--- config.mk ---
export PLATFORM = asap7
export DESIGN_NAME = keypad_entry_display
export DESIGN_NICKNAME = d
export VERILOG_FILES = /design/src/rtl/keypad_pkg.sv /design/src/rtl/key_debounce.sv /design/src/rtl/keypad_entry_display.sv
export SDC_FILE = /design/constraint.sdc
export NUM_CORES = 1
export LEC_CHECK = 0
export BUFFER_PORTS_ARGS = -buffer_cell BUFx3_ASAP7_75t_R
export CAP_MARGIN = 20
export CORE_UTILIZATION = 50
export CORNER = BC
export DETAILED_ROUTE_END_ITERATION = 16
export GPL_TIMING_DRIVEN = 0
export PLACE_DENSITY = 0.73
export SYNTH_ARGS = -nofsm -noshare
export SYNTH_HDL_FRONTEND = slang
export SYNTH_SLANG_ARGS = --single-unit
--- constraint.sdc ---
# times in ps, capacitances in fF
create_clock -name fin -period 220 [get_ports fin]
set_clock_uncertainty 5 [all_clocks]
set_input_delay 44 -clock fin [delete_from_list [all_inputs] [get_ports fin]]
set_output_delay 44 -clock fin [all_outputs]
set_load 1 [all_outputs]
--- src/rtl/keypad_pkg.sv ---
`default_nettype none
// ============================================================================
// Module   : keypad_pkg
// Brief    : Key codes, debounce state encoding and 7-segment patterns.
// Revision : 1.0
// ============================================================================
package keypad_pkg;

    localparam logic [3:0] KEY_CLEAR = 4'd10;
    localparam logic [3:0] KEY_ENTER = 4'd11;

    typedef enum logic [1:0] {
        ST_IDLE         = 2'd0,
        ST_PRESS_WAIT   = 2'd1,
        ST_HELD         = 2'd2,
        ST_RELEASE_WAIT = 2'd3
    } deb_state_t;

    // Segment order {g,f,e,d,c,b,a}; entry [0] is digit 0.
    localparam logic [9:0][6:0] C_SEG7 = {
        7'b1101111, 7'b1111111, 7'b0000111, 7'b1111101, 7'b1101101,
        7'b1100110, 7'b1001111, 7'b1011011, 7'b0000110, 7'b0111111
    };
    localparam logic [6:0] C_SEG_BLANK = 7'b0000000;

    function automatic logic [6:0] bcd_to_seg(input logic [3:0] d);
        if (d <= 4'd9) begin
            return C_SEG7[d];
        end
        return C_SEG_BLANK;
    endfunction

endpackage
`default_nettype wire

--- src/rtl/key_debounce.sv ---
`default_nettype none
// ============================================================================
// Module   : key_debounce
// Brief    : 2-flop synchronisers plus press/release debounce FSM; emits one
//            accept strobe per debounced press together with the key code.
// Revision : 1.0
// ============================================================================
module key_debounce
    import keypad_pkg::*;
#(
    parameter int DEBOUNCE_CYCLES = 50000
) (
    input  logic       clk,
    input  logic       rst,
    input  logic       i_enable,
    input  logic [3:0] i_keycode,
    input  logic       i_press,
    output logic       o_accept,
    output logic [3:0] o_key
);

    localparam int                CNT_W      = $clog2(DEBOUNCE_CYCLES);
    localparam logic [CNT_W-1:0]  C_CNT_LAST = CNT_W'(DEBOUNCE_CYCLES - 1);

    logic             r_press_s1;
    logic             r_press_s2;
    logic [3:0]       r_key_s1;
    logic [3:0]       r_key_s2;
    deb_state_t       r_state;
    deb_state_t       w_state_next;
    logic [CNT_W-1:0] r_cnt;
    logic [CNT_W-1:0] w_cnt_next;
    logic             w_accept;

    always_ff @(posedge clk) begin
        if (rst) begin
            r_press_s1 <= 1'b0;
            r_press_s2 <= 1'b0;
            r_key_s1   <= 4'd0;
            r_key_s2   <= 4'd0;
            r_state    <= ST_IDLE;
            r_cnt      <= '0;
        end else begin
            r_press_s1 <= i_press;
            r_press_s2 <= r_press_s1;
            r_key_s1   <= i_keycode;
            r_key_s2   <= r_key_s1;
            r_state    <= w_state_next;
            r_cnt      <= w_cnt_next;
        end
    end

    always_comb begin
        w_state_next = r_state;
        w_cnt_next   = r_cnt;
        w_accept     = 1'b0;
        case (r_state)
            ST_IDLE: begin
                if (r_press_s2) begin
                    w_state_next = ST_PRESS_WAIT;
                    w_cnt_next   = '0;
                end
            end
            ST_PRESS_WAIT: begin
                if (!r_press_s2) begin
                    w_state_next = ST_IDLE;
                end else if (r_cnt == C_CNT_LAST) begin
                    w_state_next = ST_HELD;
                    w_accept     = 1'b1;
                end else begin
                    w_cnt_next = r_cnt + 1'b1;
                end
            end
            ST_HELD: begin
                if (!r_press_s2) begin
                    w_state_next = ST_RELEASE_WAIT;
                    w_cnt_next   = '0;
                end
            end
            ST_RELEASE_WAIT: begin
                // A return to high here is contact bounce, not a new press.
                if (r_press_s2) begin
                    w_state_next = ST_HELD;
                end else if (r_cnt == C_CNT_LAST) begin
                    w_state_next = ST_IDLE;
                end else begin
                    w_cnt_next = r_cnt + 1'b1;
                end
            end
            default: w_state_next = ST_IDLE;
        endcase
        if (!i_enable) begin
            w_state_next = ST_IDLE;
            w_accept     = 1'b0;
        end
    end

    assign o_accept = w_accept;
    assign o_key    = r_key_s2;

endmodule
`default_nettype wire

--- src/rtl/keypad_entry_display.sv ---
`default_nettype none
// ============================================================================
// Module   : keypad_entry_display
// Brief    : Debounced keypad entry into a 4-digit BCD buffer with commit
//            strobe and multiplexed 7-segment display.
// Revision : 1.0
// ============================================================================
module keypad_entry_display
    import keypad_pkg::*;
#(
    parameter int DEBOUNCE_CYCLES = 50000,
    parameter int REFRESH_BITS    = 16
) (
    input  logic        fin,
    input  logic        rst,
    input  logic        enable,
    input  logic [3:0]  keycode,
    input  logic        press,
    output logic [6:0]  seg,
    output logic [3:0]  dig_sel,
    output logic [15:0] entry_bcd,
    output logic        entry_valid,
    output logic [2:0]  digit_count
);

    logic                    w_accept;
    logic [3:0]              w_key;
    logic [15:0]             r_buf;
    logic [2:0]              r_count;
    logic [15:0]             r_entry;
    logic                    r_valid;
    logic [REFRESH_BITS-1:0] r_refresh;
    logic [1:0]              r_idx;
    logic [6:0]              r_seg;
    logic [3:0]              r_dig;
    logic [3:0]              w_cur_digit;
    logic                    w_cur_shown;

    key_debounce #(
        .DEBOUNCE_CYCLES(DEBOUNCE_CYCLES)
    ) u_debounce (
        .clk      (fin),
        .rst      (rst),
        .i_enable (enable),
        .i_keycode(keycode),
        .i_press  (press),
        .o_accept (w_accept),
        .o_key    (w_key)
    );

    always_ff @(posedge fin) begin
        if (rst) begin
            r_buf   <= 16'd0;
            r_count <= 3'd0;
            r_entry <= 16'd0;
            r_valid <= 1'b0;
        end else begin
            r_valid <= 1'b0;
            if (w_accept) begin
                if (w_key <= 4'd9) begin
                    if (r_count != 3'd4) begin
                        r_buf   <= {r_buf[11:0], w_key};
                        r_count <= r_count + 3'd1;
                    end
                end else if (w_key == KEY_CLEAR) begin
                    r_buf   <= 16'd0;
                    r_count <= 3'd0;
                end else if (w_key == KEY_ENTER && r_count != 3'd0) begin
                    r_entry <= r_buf;
                    r_valid <= 1'b1;
                    r_buf   <= 16'd0;
                    r_count <= 3'd0;
                end
            end
        end
    end

    // Positions at or beyond the digit count are blanked.
    always_comb begin
        w_cur_digit = r_buf[{r_idx, 2'b00} +: 4];
        w_cur_shown = ({1'b0, r_idx} < r_count);
    end

    always_ff @(posedge fin) begin
        if (rst) begin
            r_refresh <= '0;
            r_idx     <= 2'd0;
            r_seg     <= C_SEG_BLANK;
            r_dig     <= 4'd0;
        end else begin
            r_refresh <= r_refresh + 1'b1;
            if (&r_refresh) begin
                r_idx <= r_idx + 2'd1;
            end
            r_dig <= enable ? (4'b0001 << r_idx) : 4'd0;
            r_seg <= (enable && w_cur_shown) ? bcd_to_seg(w_cur_digit) : C_SEG_BLANK;
        end
    end

    assign seg         = r_seg;
    assign dig_sel     = r_dig;
    assign entry_bcd   = r_entry;
    assign entry_valid = r_valid;
    assign digit_count = r_count;

endmodule
`default_nettype wire
==> results.cfg, run 1 <==
[setup_path]
cp_cell_sequence = OR4x2 > OR4x1 > OR4x1 > BUFx6f > BUFx12f > AO221x1 > AO33x2
required_time_of_the_critical_path_ps = 262
worstPathMaxFanout = 5
critPathMaxStageDelay_ps = 46
critical_path.most_common_cell = OR4x1_ASAP7_75t_R
endpoint_kind = flop
worstSetupStartpoint = u_debounce.r_cnt[2]$_SDFFE_PP0P_
worstSetupStartpointType = flop
critical_path_arrival_ps = 281
crit_path_buffers_inverters = 2
worstReg2RegStart = u_debounce.r_cnt[2]$_SDFFE_PP0P_
path_delay_family = simple AND/OR/NAND/NOR gates
crit_path_top_delay_cell = DFFHQNx1_ASAP7_75t_R
timing.setup.critical_path_class = flop to flop

[sta]
setup_violations = 36
worst_slew_pin_slew_ps = 54.9
fin_crit_sh_pct = 108
timing_hold_violations_final = 0
post-route-min-period_ps = 238
slew_violations = 0
rsz0062_at_grt = yes
slew-limit-headroom_pct = 82.9
timing.fmax_mhz = 4200
setup_ws_ps = -18.2
setup_total_negative_slack_ps = -535

[yosys]
async_reset_ff_share_pct = 0
syn_inst = 470
post_synth_instance_area_um2 = 61.8
yosys_register_bits = 93
synth_sequential_area_ratio_pct = 43.9
ys_types = 35
synth.yosys.warnings = 1
synth_ff_type = DFFHQNx1_ASAP7_75t_R
post_synth.cell_area_avg_um2 = 0.131
synthesis.nets = 478

[status]
failed_checks = setup timing
outcome = finished, violations left

[detailed_routing]
dr_total_vias = 4309
iteration_count_of_the_initial_detailed_routing_pass = 4
wl_per_cell_um = 1.77
drc = 0
antenna_viol_nets_final = 0
route.detailed.vias_per_inst = 6.79
routed_wl_um = 1120
detailedRoute.firstIterationViolations = 98

[floorplan]
core_um2 = 120
floorplan.initialDensity_pct = 51.7
die-width_um = 13.1
floorplan.die_area_um2 = 172
die_h_um = 13.1
fp-row-count = 40
floorplan.io_pins = 39

[pwr]
leakage_nw = 52.1
power.density_cell_area_mw_per_mm2 = 14900
vdd.ir_drop.worst_v = 0.00863

[grt]
overflow = 0
global_router_s_overall_resource_usage_pct = 7.98
first_global_vias = 3889
grt_first_pass_wirelength_um = 1820
pin_count_of_the_biggest_net_entering_global_routing = 15

[clock_network]
clk_tree_root_cell = BUFx4_ASAP7_75t_R
clk_transition_reported_paths_ps = 21
cts_tree = built
clk_latency_ps = 49
ctsLongestPathBuffers = 2
clock_sinks = 93
tritoncts.num_buffers = 9
htree_num_levels = 3

[flow_run]
cap_viol_max_count = 0

[cells_and_area]
multiInputGateArea_um2 = 29.9
n_antenna_cell = 0
regArea_um2 = 27.1
layout-drive-gt1-share_pct = 39.8
fillers = 594
final_nets = 559
postLayoutCoreUtil_pct = 60.8
syn_to_final_growth_pct = 17.6

[worst_hold_path]
hold_class = input port to flop
hp-start = keycode[0]

[placement]
port-buffer-count = 37
dpl.hpwl_um = 789
globalplace.congestion = 0.536
-- tightest hold or removal path: cells and delay by family --
kind | cells | cell delay [ps]
and+or+nand+nor | 1 | 12
buffers and inverters | 2 | 21
-- cells by family (layout without fill, tap and decap cells) --
| kind of cell | after synthesis | in the layout | share of synthesized area [%] |
|---|---|---|---|
| buffers and inverters | 90 | 175 | 7.95 |
| AO/OA/AOI/OAI | 80 | 80 | 15.6 |
| AND/OR/NAND/NOR | 192 | 192 | 28.7 |
| XOR/XNOR | 13 | 13 | 3.37 |
| flip-flops | 93 | 93 | 43.9 |
| adder cells (fa/ha/maj) | 2 | 2 | 0.425 |
-- cells in the mapped netlist, drive strengths merged (3+ instances only) --
cell type	instances	area share (%)
AND4	3	0.50
OR3	29	4.1
OAI21	25	4.7
OR5	12	2.3
NOR2	20	2.9
AND2	22	3.1
INV	65	4.6
OR4	25	4.2
XNOR2	5	1.3
OA21	7	1.2
AO21	6	0.85
BUF	25	3.4
DFFHQN	93	44
OA211	30	5.7
NAND2	27	3.8
AND3	26	3.7
OR2	25	3.5
XOR2	8	2.1
-- cell usage in the layout (no fill, tap or decap), drive strengths merged, types with 12 or more instances in the layout --
cell / synthesis / final
AND2: 22 / 22
AND3: 26 / 26
BUF: 25 / 108
DFFHQN: 93 / 93
INV: 65 / 67
NAND2: 27 / 27
NOR2: 20 / 20
OA211: 30 / 30
OAI21: 25 / 25
OR2: 25 / 25
OR3: 29 / 29
OR4: 25 / 25
OR5: 12 / 12
-- flip-flops by register name, summed over array words and instances, names as in the netlist --
register and cells:
seg 7, r_idx 2, r_buf 16, entry_valid 1
entry_bcd 16, u_debounce.r_state 2, u_debounce.r_key_s1 4, u_debounce.r_cnt 16
u_debounce.r_press_s1 1, u_debounce.r_press_s2 1, u_debounce.o_key 4, r_refresh 16
digit_count 3, dig_sel 4
-- through the flow --
step,cell area (um2),std cells,setup WS (ps),total power [W],hold slack [ps]
floorplan,61.8,470,-27.4,0.000695,27.8
global placement,67.4,587,-44.7,0.000703,28.1
detailed placement,67.4,587,-46.4,0.000704,28.1
CTS,71.6,624,-25.2,0.00109,9.25
global route,72.7,635,-22.0,0.00111,7.39
finish,72.7,635,-18.2,0.00108,10.2
-- where the power goes --
part / internal [W] / switching, W / leakage (nW) / total (W)
clock: 0.000187 / 0.000213 / 1.45 / 0.000399
sequential: 0.000638 / 0.00000415 / 15.4 / 0.000642
combinational: 0.0000190 / 0.0000220 / 35.3 / 0.0000411
total: 0.000843 / 0.000239 / 52.1 / 0.00108
-- routing by layer --
metal  wire length, um  part of all wire [%]  vias up  global-route usage [%]
M4                 111                   9.9       34                    2.71
M2                 464                    41     2263                    19.5
M6                   0                     0        0                       0
M7                   0                     0        -                       0
M5                  28                   2.5        0                    2.75
M3                 517                    46      245                    14.4
M1                   -                     -     1767                       -
-- what timing repair did --
| action | in CTS | in global routing |
|---|---|---|
| pin swaps | 11 | 18 |
| hold buffers | 5 | 0 |
| hold endpoints to repair | 5 | 0 |
| resized for setup | 13 | 6 |
| setup buffers | 17 | 10 |
| cloned | 0 | 2 |
| setup endpoints to repair | 43 | 42 |
-- area by class of cell --
| cell class | count | area share [%] |
|---|---|---|
| buffer | 24 | 3.29 |
| clock buffer | 13 | 2.23 |
| clock inverter | 2 | 0.241 |
| inverter | 65 | 3.91 |
| multi-input combinational | 287 | 41.1 |
| sequential | 93 | 37.3 |
| tap | 80 | 3.21 |
| timing repair buffer | 71 | 8.70 |
-- worst paths after layout --
check / cells past startpoint / end / slack (ps)
worst min-delay path: 3 / u_debounce.r_key_s1[0]$_SDFF_PP0_ / 10
worst min register to register: 1 / u_debounce.o_key[0]$_SDFF_PP0_ / 28
worst max register to register: 7 / digit_count[2]$_SDFFE_PP0P_ / -18
worst max-delay path: 7 / digit_count[2]$_SDFFE_PP0P_ / -18
Power figures use the tool's default switching activity.
==> run 2: changes to the inputs <==
--- a/config.mk
+++ b/config.mk
@@ -6,7 +6,8 @@
 export NUM_CORES = 1
 export LEC_CHECK = 0
 export BUFFER_PORTS_ARGS = -buffer_cell BUFx3_ASAP7_75t_R
-export CAP_MARGIN = 20
+export CAP_MARGIN = 10
+export CORE_ASPECT_RATIO = 0.9
 export CORE_UTILIZATION = 50
 export CORNER = BC
 export DETAILED_ROUTE_END_ITERATION = 16
==> constraint.sdc (replaced) <==
# times in ps, capacitances in fF
create_clock -name fin -period 220 [get_ports fin]
set_clock_uncertainty 5 [all_clocks]
set_input_delay 11 -clock fin [delete_from_list [all_inputs] [get_ports fin]]
set_output_delay 11 -clock fin [all_outputs]
set_load 1 [all_outputs]
==> run 2 against run 1 <==
The flow still finishes with violations (setup timing). Worst hold slack worse by 7.8 ps. Clock-buffer cell count is the same. Die area about the same. Non-clock buffer count rose by 15. Critical endpoint unchanged.
==> results.cfg, run 2 (synthesis results as in run 1) <==
[sta]
fin_crit_sh_pct = 107
post-route-min-period_ps = 236
setup_total_negative_slack_ps = -373
whs_ps = 2.46
setup_ws_ps = -15.8
worst_slew_pin_slew_ps = 54.9
slew_violations = 0
setup_violations = 34
timing_hold_violations_final = 0
timing.fmax_mhz = 4240
slew-limit-headroom_pct = 82.9
rsz0062_at_grt = yes

[cells_and_area]
layout_commonest_cell = DFFHQNx1_ASAP7_75t_R
syn_to_final_growth_pct = 19.4
fillers = 645
final_nets = 574
most_used_cells_in_the_layout_excluding_fill_and_tap_cells = 92 x DFFHQNx1_ASAP7_75t_R, 65 x INVx1_ASAP7_75t_R, 64 x BUFx3_ASAP7_75t_R
layout-drive-gt1-share_pct = 41.1
n_antenna_cell = 0
design_area_um2 = 73.8

[pwr]
power_switching_share_pct = 21.4
switching_power_w = 0.000237
clock_power_share_pct = 37.8
vdd.ir_drop.worst_v = 0.00453
p_int_w = 0.000872
seq_power_share_pct = 57.9
combinationalPowerShare_pct = 4.3
power.density_cell_area_mw_per_mm2 = 15000
leakage_nw = 52.7

[grt]
global_routing_m4_resource_utilization_pct = 2.68
global_router_s_overall_resource_usage_pct = 7.90
grt-busiest-layer = M2
use_m2_pct = 18.6
overflow = 0
first_global_vias = 3976
grt_util_m3_pct = 15.2
grt_first_pass_wirelength_um = 1820
pin_count_of_the_biggest_net_entering_global_routing = 15

[floorplan]
floorplan.die_area_um2 = 172
die_h_um = 12.5
die-width_um = 13.7
fp-row-count = 38
floorplan.io_pins = 39
core_um2 = 120
floorplan.initialDensity_pct = 51.6

[clock_network]
clock_sinks = 93
ctsLongestPathBuffers = 2
clk_tree_root_cell = BUFx4_ASAP7_75t_R
htree_num_levels = 3
clk_latency_ps = 49
clk_transition_reported_paths_ps = 21
tritoncts.num_buffers = 9
cts_tree = built

[detailed_routing]
detailedRoute.firstIterationViolations = 110
antenna_viol_nets_final = 0
dr_total_vias = 4295
wl_per_cell_um = 1.69
iteration_count_of_the_initial_detailed_routing_pass = 3
route.detailed.vias_per_inst = 6.65
routed_wl_um = 1090
drc = 0

[setup_path]
required_time_of_the_critical_path_ps = 263
worstSetupStartpoint = u_debounce.r_cnt[2]$_SDFFE_PP0P_
worstReg2RegStart = u_debounce.r_cnt[2]$_SDFFE_PP0P_
cp_cell_sequence = OR4x2 > OR4x1 > OR4x1 > BUFx6f > BUFx12f > AO221x1 > AO33x2
critPathMaxStageDelay_ps = 46
crit_path_buffers_inverters = 2
endpoint_kind = flop
critical_path.most_common_cell = OR4x1_ASAP7_75t_R
path_delay_family = simple AND/OR/NAND/NOR gates
crit_path_top_delay_cell = DFFHQNx1_ASAP7_75t_R
worstSetupStartpointType = flop
timing.setup.critical_path_class = flop to flop
worstPathMaxFanout = 6
critical_path_arrival_ps = 278

[status]
outcome = finished, violations left
failed_checks = setup timing

[worst_hold_path]
hold_class = input port to flop
hp-start = rst

[flow_run]
cap_viol_max_count = 0

[placement]
port-buffer-count = 37
postPlaceCellArea_um2 = 67.3
dpl.hpwl_um = 765
globalplace.congestion = 0.548
-- run 2: layout make-up --
cell class                      instances  area, um2  share of cell area, %
Clock buffer                           13       1.78                   2.41
Buffer                                 24       2.48                   3.36
Tap cell                               76       2.22                   3.00
Clock inverter                          2      0.146                  0.198
Inverter                               65       2.84                   3.85
Timing Repair Buffer                   86       7.35                   9.96
Sequential cell                        93       27.1                   36.8
Multi-Input combinational cell        287       29.8                   40.4
-- run 2: power groups by stage --
stage	registers, W	logic, W	clock network [W]
3_3_place_gp	0.000668	0.0000347	0
4_1_cts	0.000642	0.0000468	0.000424
6_report	0.000642	0.0000475	0.000420
3_5_place_dp	0.000669	0.0000350	0
2_1_floorplan	0.000668	0.0000270	0
5_1_grt	0.000642	0.0000498	0.000442
-- run 2: routing by layer --
layer  vias to the layer above  wire length, um
M7                           -                0
M6                           0                0
M5                           0               24
M4                          25               78
M3                         196              516
M2                        2277              471
M1                        1797                -
-- run 2: timing repair --
item | CTS | global route
hold endpoints to repair | 29 | 0
pin swaps | 24 | 12
endpoints found under the setup margin | 42 | 42
cloned | 2 | 0
resized for setup | 16 | 4
setup buffers | 17 | 11
hold buffers | 20 | 0
-- run 2: per-stage QoR --
stage	power [W]	utilization (%)	setup slack, ps	std cells
after floorplan	0.000695	-	-27.4	470
after global placement	0.000703	56.2	-37.9	583
after detailed placement	0.000704	56.2	-38.6	583
after CTS	0.00111	60.8	-20.1	637
after global routing	0.00113	61.7	-19.2	646
final	0.00111	61.7	-15.8	646
-- run 2: path summary, 6_finish.rpt --
path	end	slack, ps	cells after the start
setup / recovery	digit_count[2]$_SDFFE_PP0P_	-16	7
hold / removal	u_debounce.o_key[3]$_SDFF_PP0_	2	4
setup reg to reg	digit_count[2]$_SDFFE_PP0P_	-16	7
hold reg to reg	u_debounce.o_key[3]$_SDFF_PP0_	26	1
-- run 2: tightest hold or removal path: cells and delay by family --
family                 cells  cell delay, ps
buffers and inverters      3              47
and+or+nand+nor            1               9
==> run 3: changes to the inputs <==
--- a/config.mk
+++ b/config.mk
@@ -8,11 +8,11 @@
 export BUFFER_PORTS_ARGS = -buffer_cell BUFx3_ASAP7_75t_R
 export CAP_MARGIN = 10
 export CORE_ASPECT_RATIO = 0.9
-export CORE_UTILIZATION = 50
+export CORE_UTILIZATION = 54
 export CORNER = BC
 export DETAILED_ROUTE_END_ITERATION = 16
 export GPL_TIMING_DRIVEN = 0
-export PLACE_DENSITY = 0.73
+export PLACE_DENSITY = 0.78
 export SYNTH_ARGS = -nofsm -noshare
 export SYNTH_HDL_FRONTEND = slang
 export SYNTH_SLANG_ARGS = --single-unit
==> run 3 against run 2 <==
The run still ends with setup timing unresolved. Register-to-register slack got worse by 3 ps. Maximum frequency is 1.3% lower. Clock-buffer cell count grew 3. Die area down 6.3%. Flip-flop and latch count stayed put. Critical path depth is the same. Worst hold slack got worse by 1.1 ps. Sequential share of layout area decreased by 0.17 points. Critical path type unchanged. Largest power group unchanged.
==> results.cfg, run 3 (synthesis results as in run 1) <==
[floorplan]
floorplan.die_area_um2 = 161
core_um2 = 112
fp-row-count = 37
die-width_um = 13.3
die_h_um = 12.1
floorplan.initialDensity_pct = 55.1
floorplan.io_pins = 39

[pwr]
combinationalPowerShare_pct = 4.0
seq_power_share_pct = 54.3
vdd.ir_drop.worst_v = 0.0117
switching_power_w = 0.000240
leakage_nw = 53.2
power.density_cell_area_mw_per_mm2 = 16000
post-layout-total-power_w = 0.00118
clock_power_share_pct = 41.7
p_int_w = 0.000944
power_switching_share_pct = 20.3

[setup_path]
critical_path_arrival_ps = 282
endpoint_kind = flop
critPathMaxStageDelay_ps = 44
worstSetupStartpointType = flop
worstSetupStartpoint = u_debounce.r_cnt[2]$_SDFFE_PP0P_
cp_cell_sequence = OR4x2 > OR4x1 > OR4x1 > BUFx6f > BUFx12f > AO221x1 > AO33x2
worstPathMaxFanout = 8
critical_path.most_common_cell = OR4x1_ASAP7_75t_R
crit_path_top_delay_cell = DFFHQNx1_ASAP7_75t_R
required_time_of_the_critical_path_ps = 263
timing.setup.critical_path_class = flop to flop
worstReg2RegStart = u_debounce.r_cnt[2]$_SDFFE_PP0P_

[sta]
fin_crit_sh_pct = 109
slew_violations = 0
whs_ps = 1.40
worst_slew_pin_slew_ps = 43.4
timing.fmax_mhz = 4180
setup_ws_ps = -19.0
rsz0062_at_grt = yes
post-route-min-period_ps = 239
setup_violations = 35
timing_hold_violations_final = 0
slew-limit-headroom_pct = 86.4

[detailed_routing]
route.detailed.vias_per_inst = 6.80
drc = 0
dr_total_vias = 4383
routed_wl_um = 1140
detailedRoute.firstIterationViolations = 143
routed-wl-m4_um = 102
routed_length_on_m2_um = 469
antenna_viol_nets_final = 0
wl_m3_um = 538
wl_per_cell_um = 1.76
iteration_count_of_the_initial_detailed_routing_pass = 4

[clock_network]
clk_transition_reported_paths_ps = 21
tritoncts.num_buffers = 9
ctsLongestPathBuffers = 2
clk_latency_ps = 50
cts_tree = built
htree_num_levels = 3
clk_tree_root_cell = BUFx4_ASAP7_75t_R
clock_sinks = 93

[placement]
postPlaceCellArea_um2 = 67.2
globalplace.congestion = 0.531
port-buffer-count = 37
place.detailed.instances = 581
dpl.hpwl_um = 780

[flow_run]
cap_viol_max_count = 0

[grt]
overflow = 0
first_global_vias = 3953
pin_count_of_the_biggest_net_entering_global_routing = 15
global_router_s_overall_resource_usage_pct = 8.64
grt_first_pass_wirelength_um = 1820

[status]
outcome = finished, violations left
failed_checks = setup timing

[cells_and_area]
layout-drive-gt1-share_pct = 41.5
finish.cell_count_without_fillers = 645
syn_to_final_growth_pct = 20.1
n_antenna_cell = 0
fillers = 560
final_nets = 574
design_area_um2 = 74.2
layout_commonest_cell = DFFHQNx1_ASAP7_75t_R
most_used_cells_in_the_layout_excluding_fill_and_tap_cells = 90 x DFFHQNx1_ASAP7_75t_R, 65 x INVx1_ASAP7_75t_R, 64 x BUFx3_ASAP7_75t_R

[worst_hold_path]
hold_class = input port to flop
hp-start = rst
-- run 3: cell types whose count changed in the layout (fill, tap and decap cells not counted), moves of 2 or more --
cell / delta
BUFx4f_ASAP7_75t_R: +2
DFFHQNx1_ASAP7_75t_R: -2
DFFHQNx2_ASAP7_75t_R: +2
INVx3_ASAP7_75t_R: -2
-- run 3: path summary, 6_finish.rpt --
| check | cells after the start | slack (ps) | endpoint |
|---|---|---|---|
| worst max register to register | 7 | -19 | digit_count[2]$_SDFFE_PP0P_ |
| worst max-delay path | 7 | -19 | digit_count[2]$_SDFFE_PP0P_ |
| worst min-delay path | 4 | 1 | u_debounce.o_key[0]$_SDFF_PP0_ |
| worst min register to register | 1 | 26 | u_debounce.r_press_s2$_SDFF_PP0_ |
-- run 3: through the flow --
step / setup slack, ps / utilization (%) / setup TNS, ps
global placement: -40.6 / 59.9 / -1212
CTS: -21.9 / 64.6 / -682
global route: -21.6 / 66.1 / -642
floorplan: -27.4 / - / -744
finish: -19.0 / 66.1 / -523
detailed placement: -41.7 / 59.9 / -1253
-- run 3: timing repair --
action / CTS / global route
endpoints found under the setup margin: 43 / 42
resized for setup: 14 / 5
hold endpoints to repair: 29 / 1
setup buffers: 10 / 18
pin swaps: 15 / 7
hold buffers: 19 / 1
gates cloned: 1 / 0
-- run 3: layer usage --
metal / share of wire (%) / global-route usage [%]
M2: 41 / 20.5
M3: 47 / 16.1
M4: 9.0 / 3.70
M5: 2.2 / 2.29
M6: 0 / 0
M7: 0 / 0
-- run 3: cell type report --
cell class	instances	area (um2)	share of cell area, %
Clock buffer	16	2.41	3.24
Inverter	65	2.84	3.83
Tap cell	74	2.16	2.91
Sequential cell	93	27.2	36.6
Buffer	24	2.48	3.34
Timing Repair Buffer	86	7.32	9.86
Multi-Input combinational cell	287	29.8	40.2
-- run 3: power by group through the flow --
stage | registers, W | clock network [W] | logic, W
global placement | 0.000669 | 0 | 0.0000343
floorplan | 0.000668 | 0 | 0.0000270
detailed placement | 0.000669 | 0 | 0.0000346
CTS | 0.000643 | 0.000498 | 0.0000443
finish | 0.000643 | 0.000494 | 0.0000477
global route | 0.000642 | 0.000515 | 0.0000496
-- run 3: critical path: cells and delay by family (launching register included) --
family	cells	cell delay (ps)
buffers and inverters	2	36
and+or+nand+nor	3	97
DFF	1	44
AOI/OAI and AO/OA	2	49
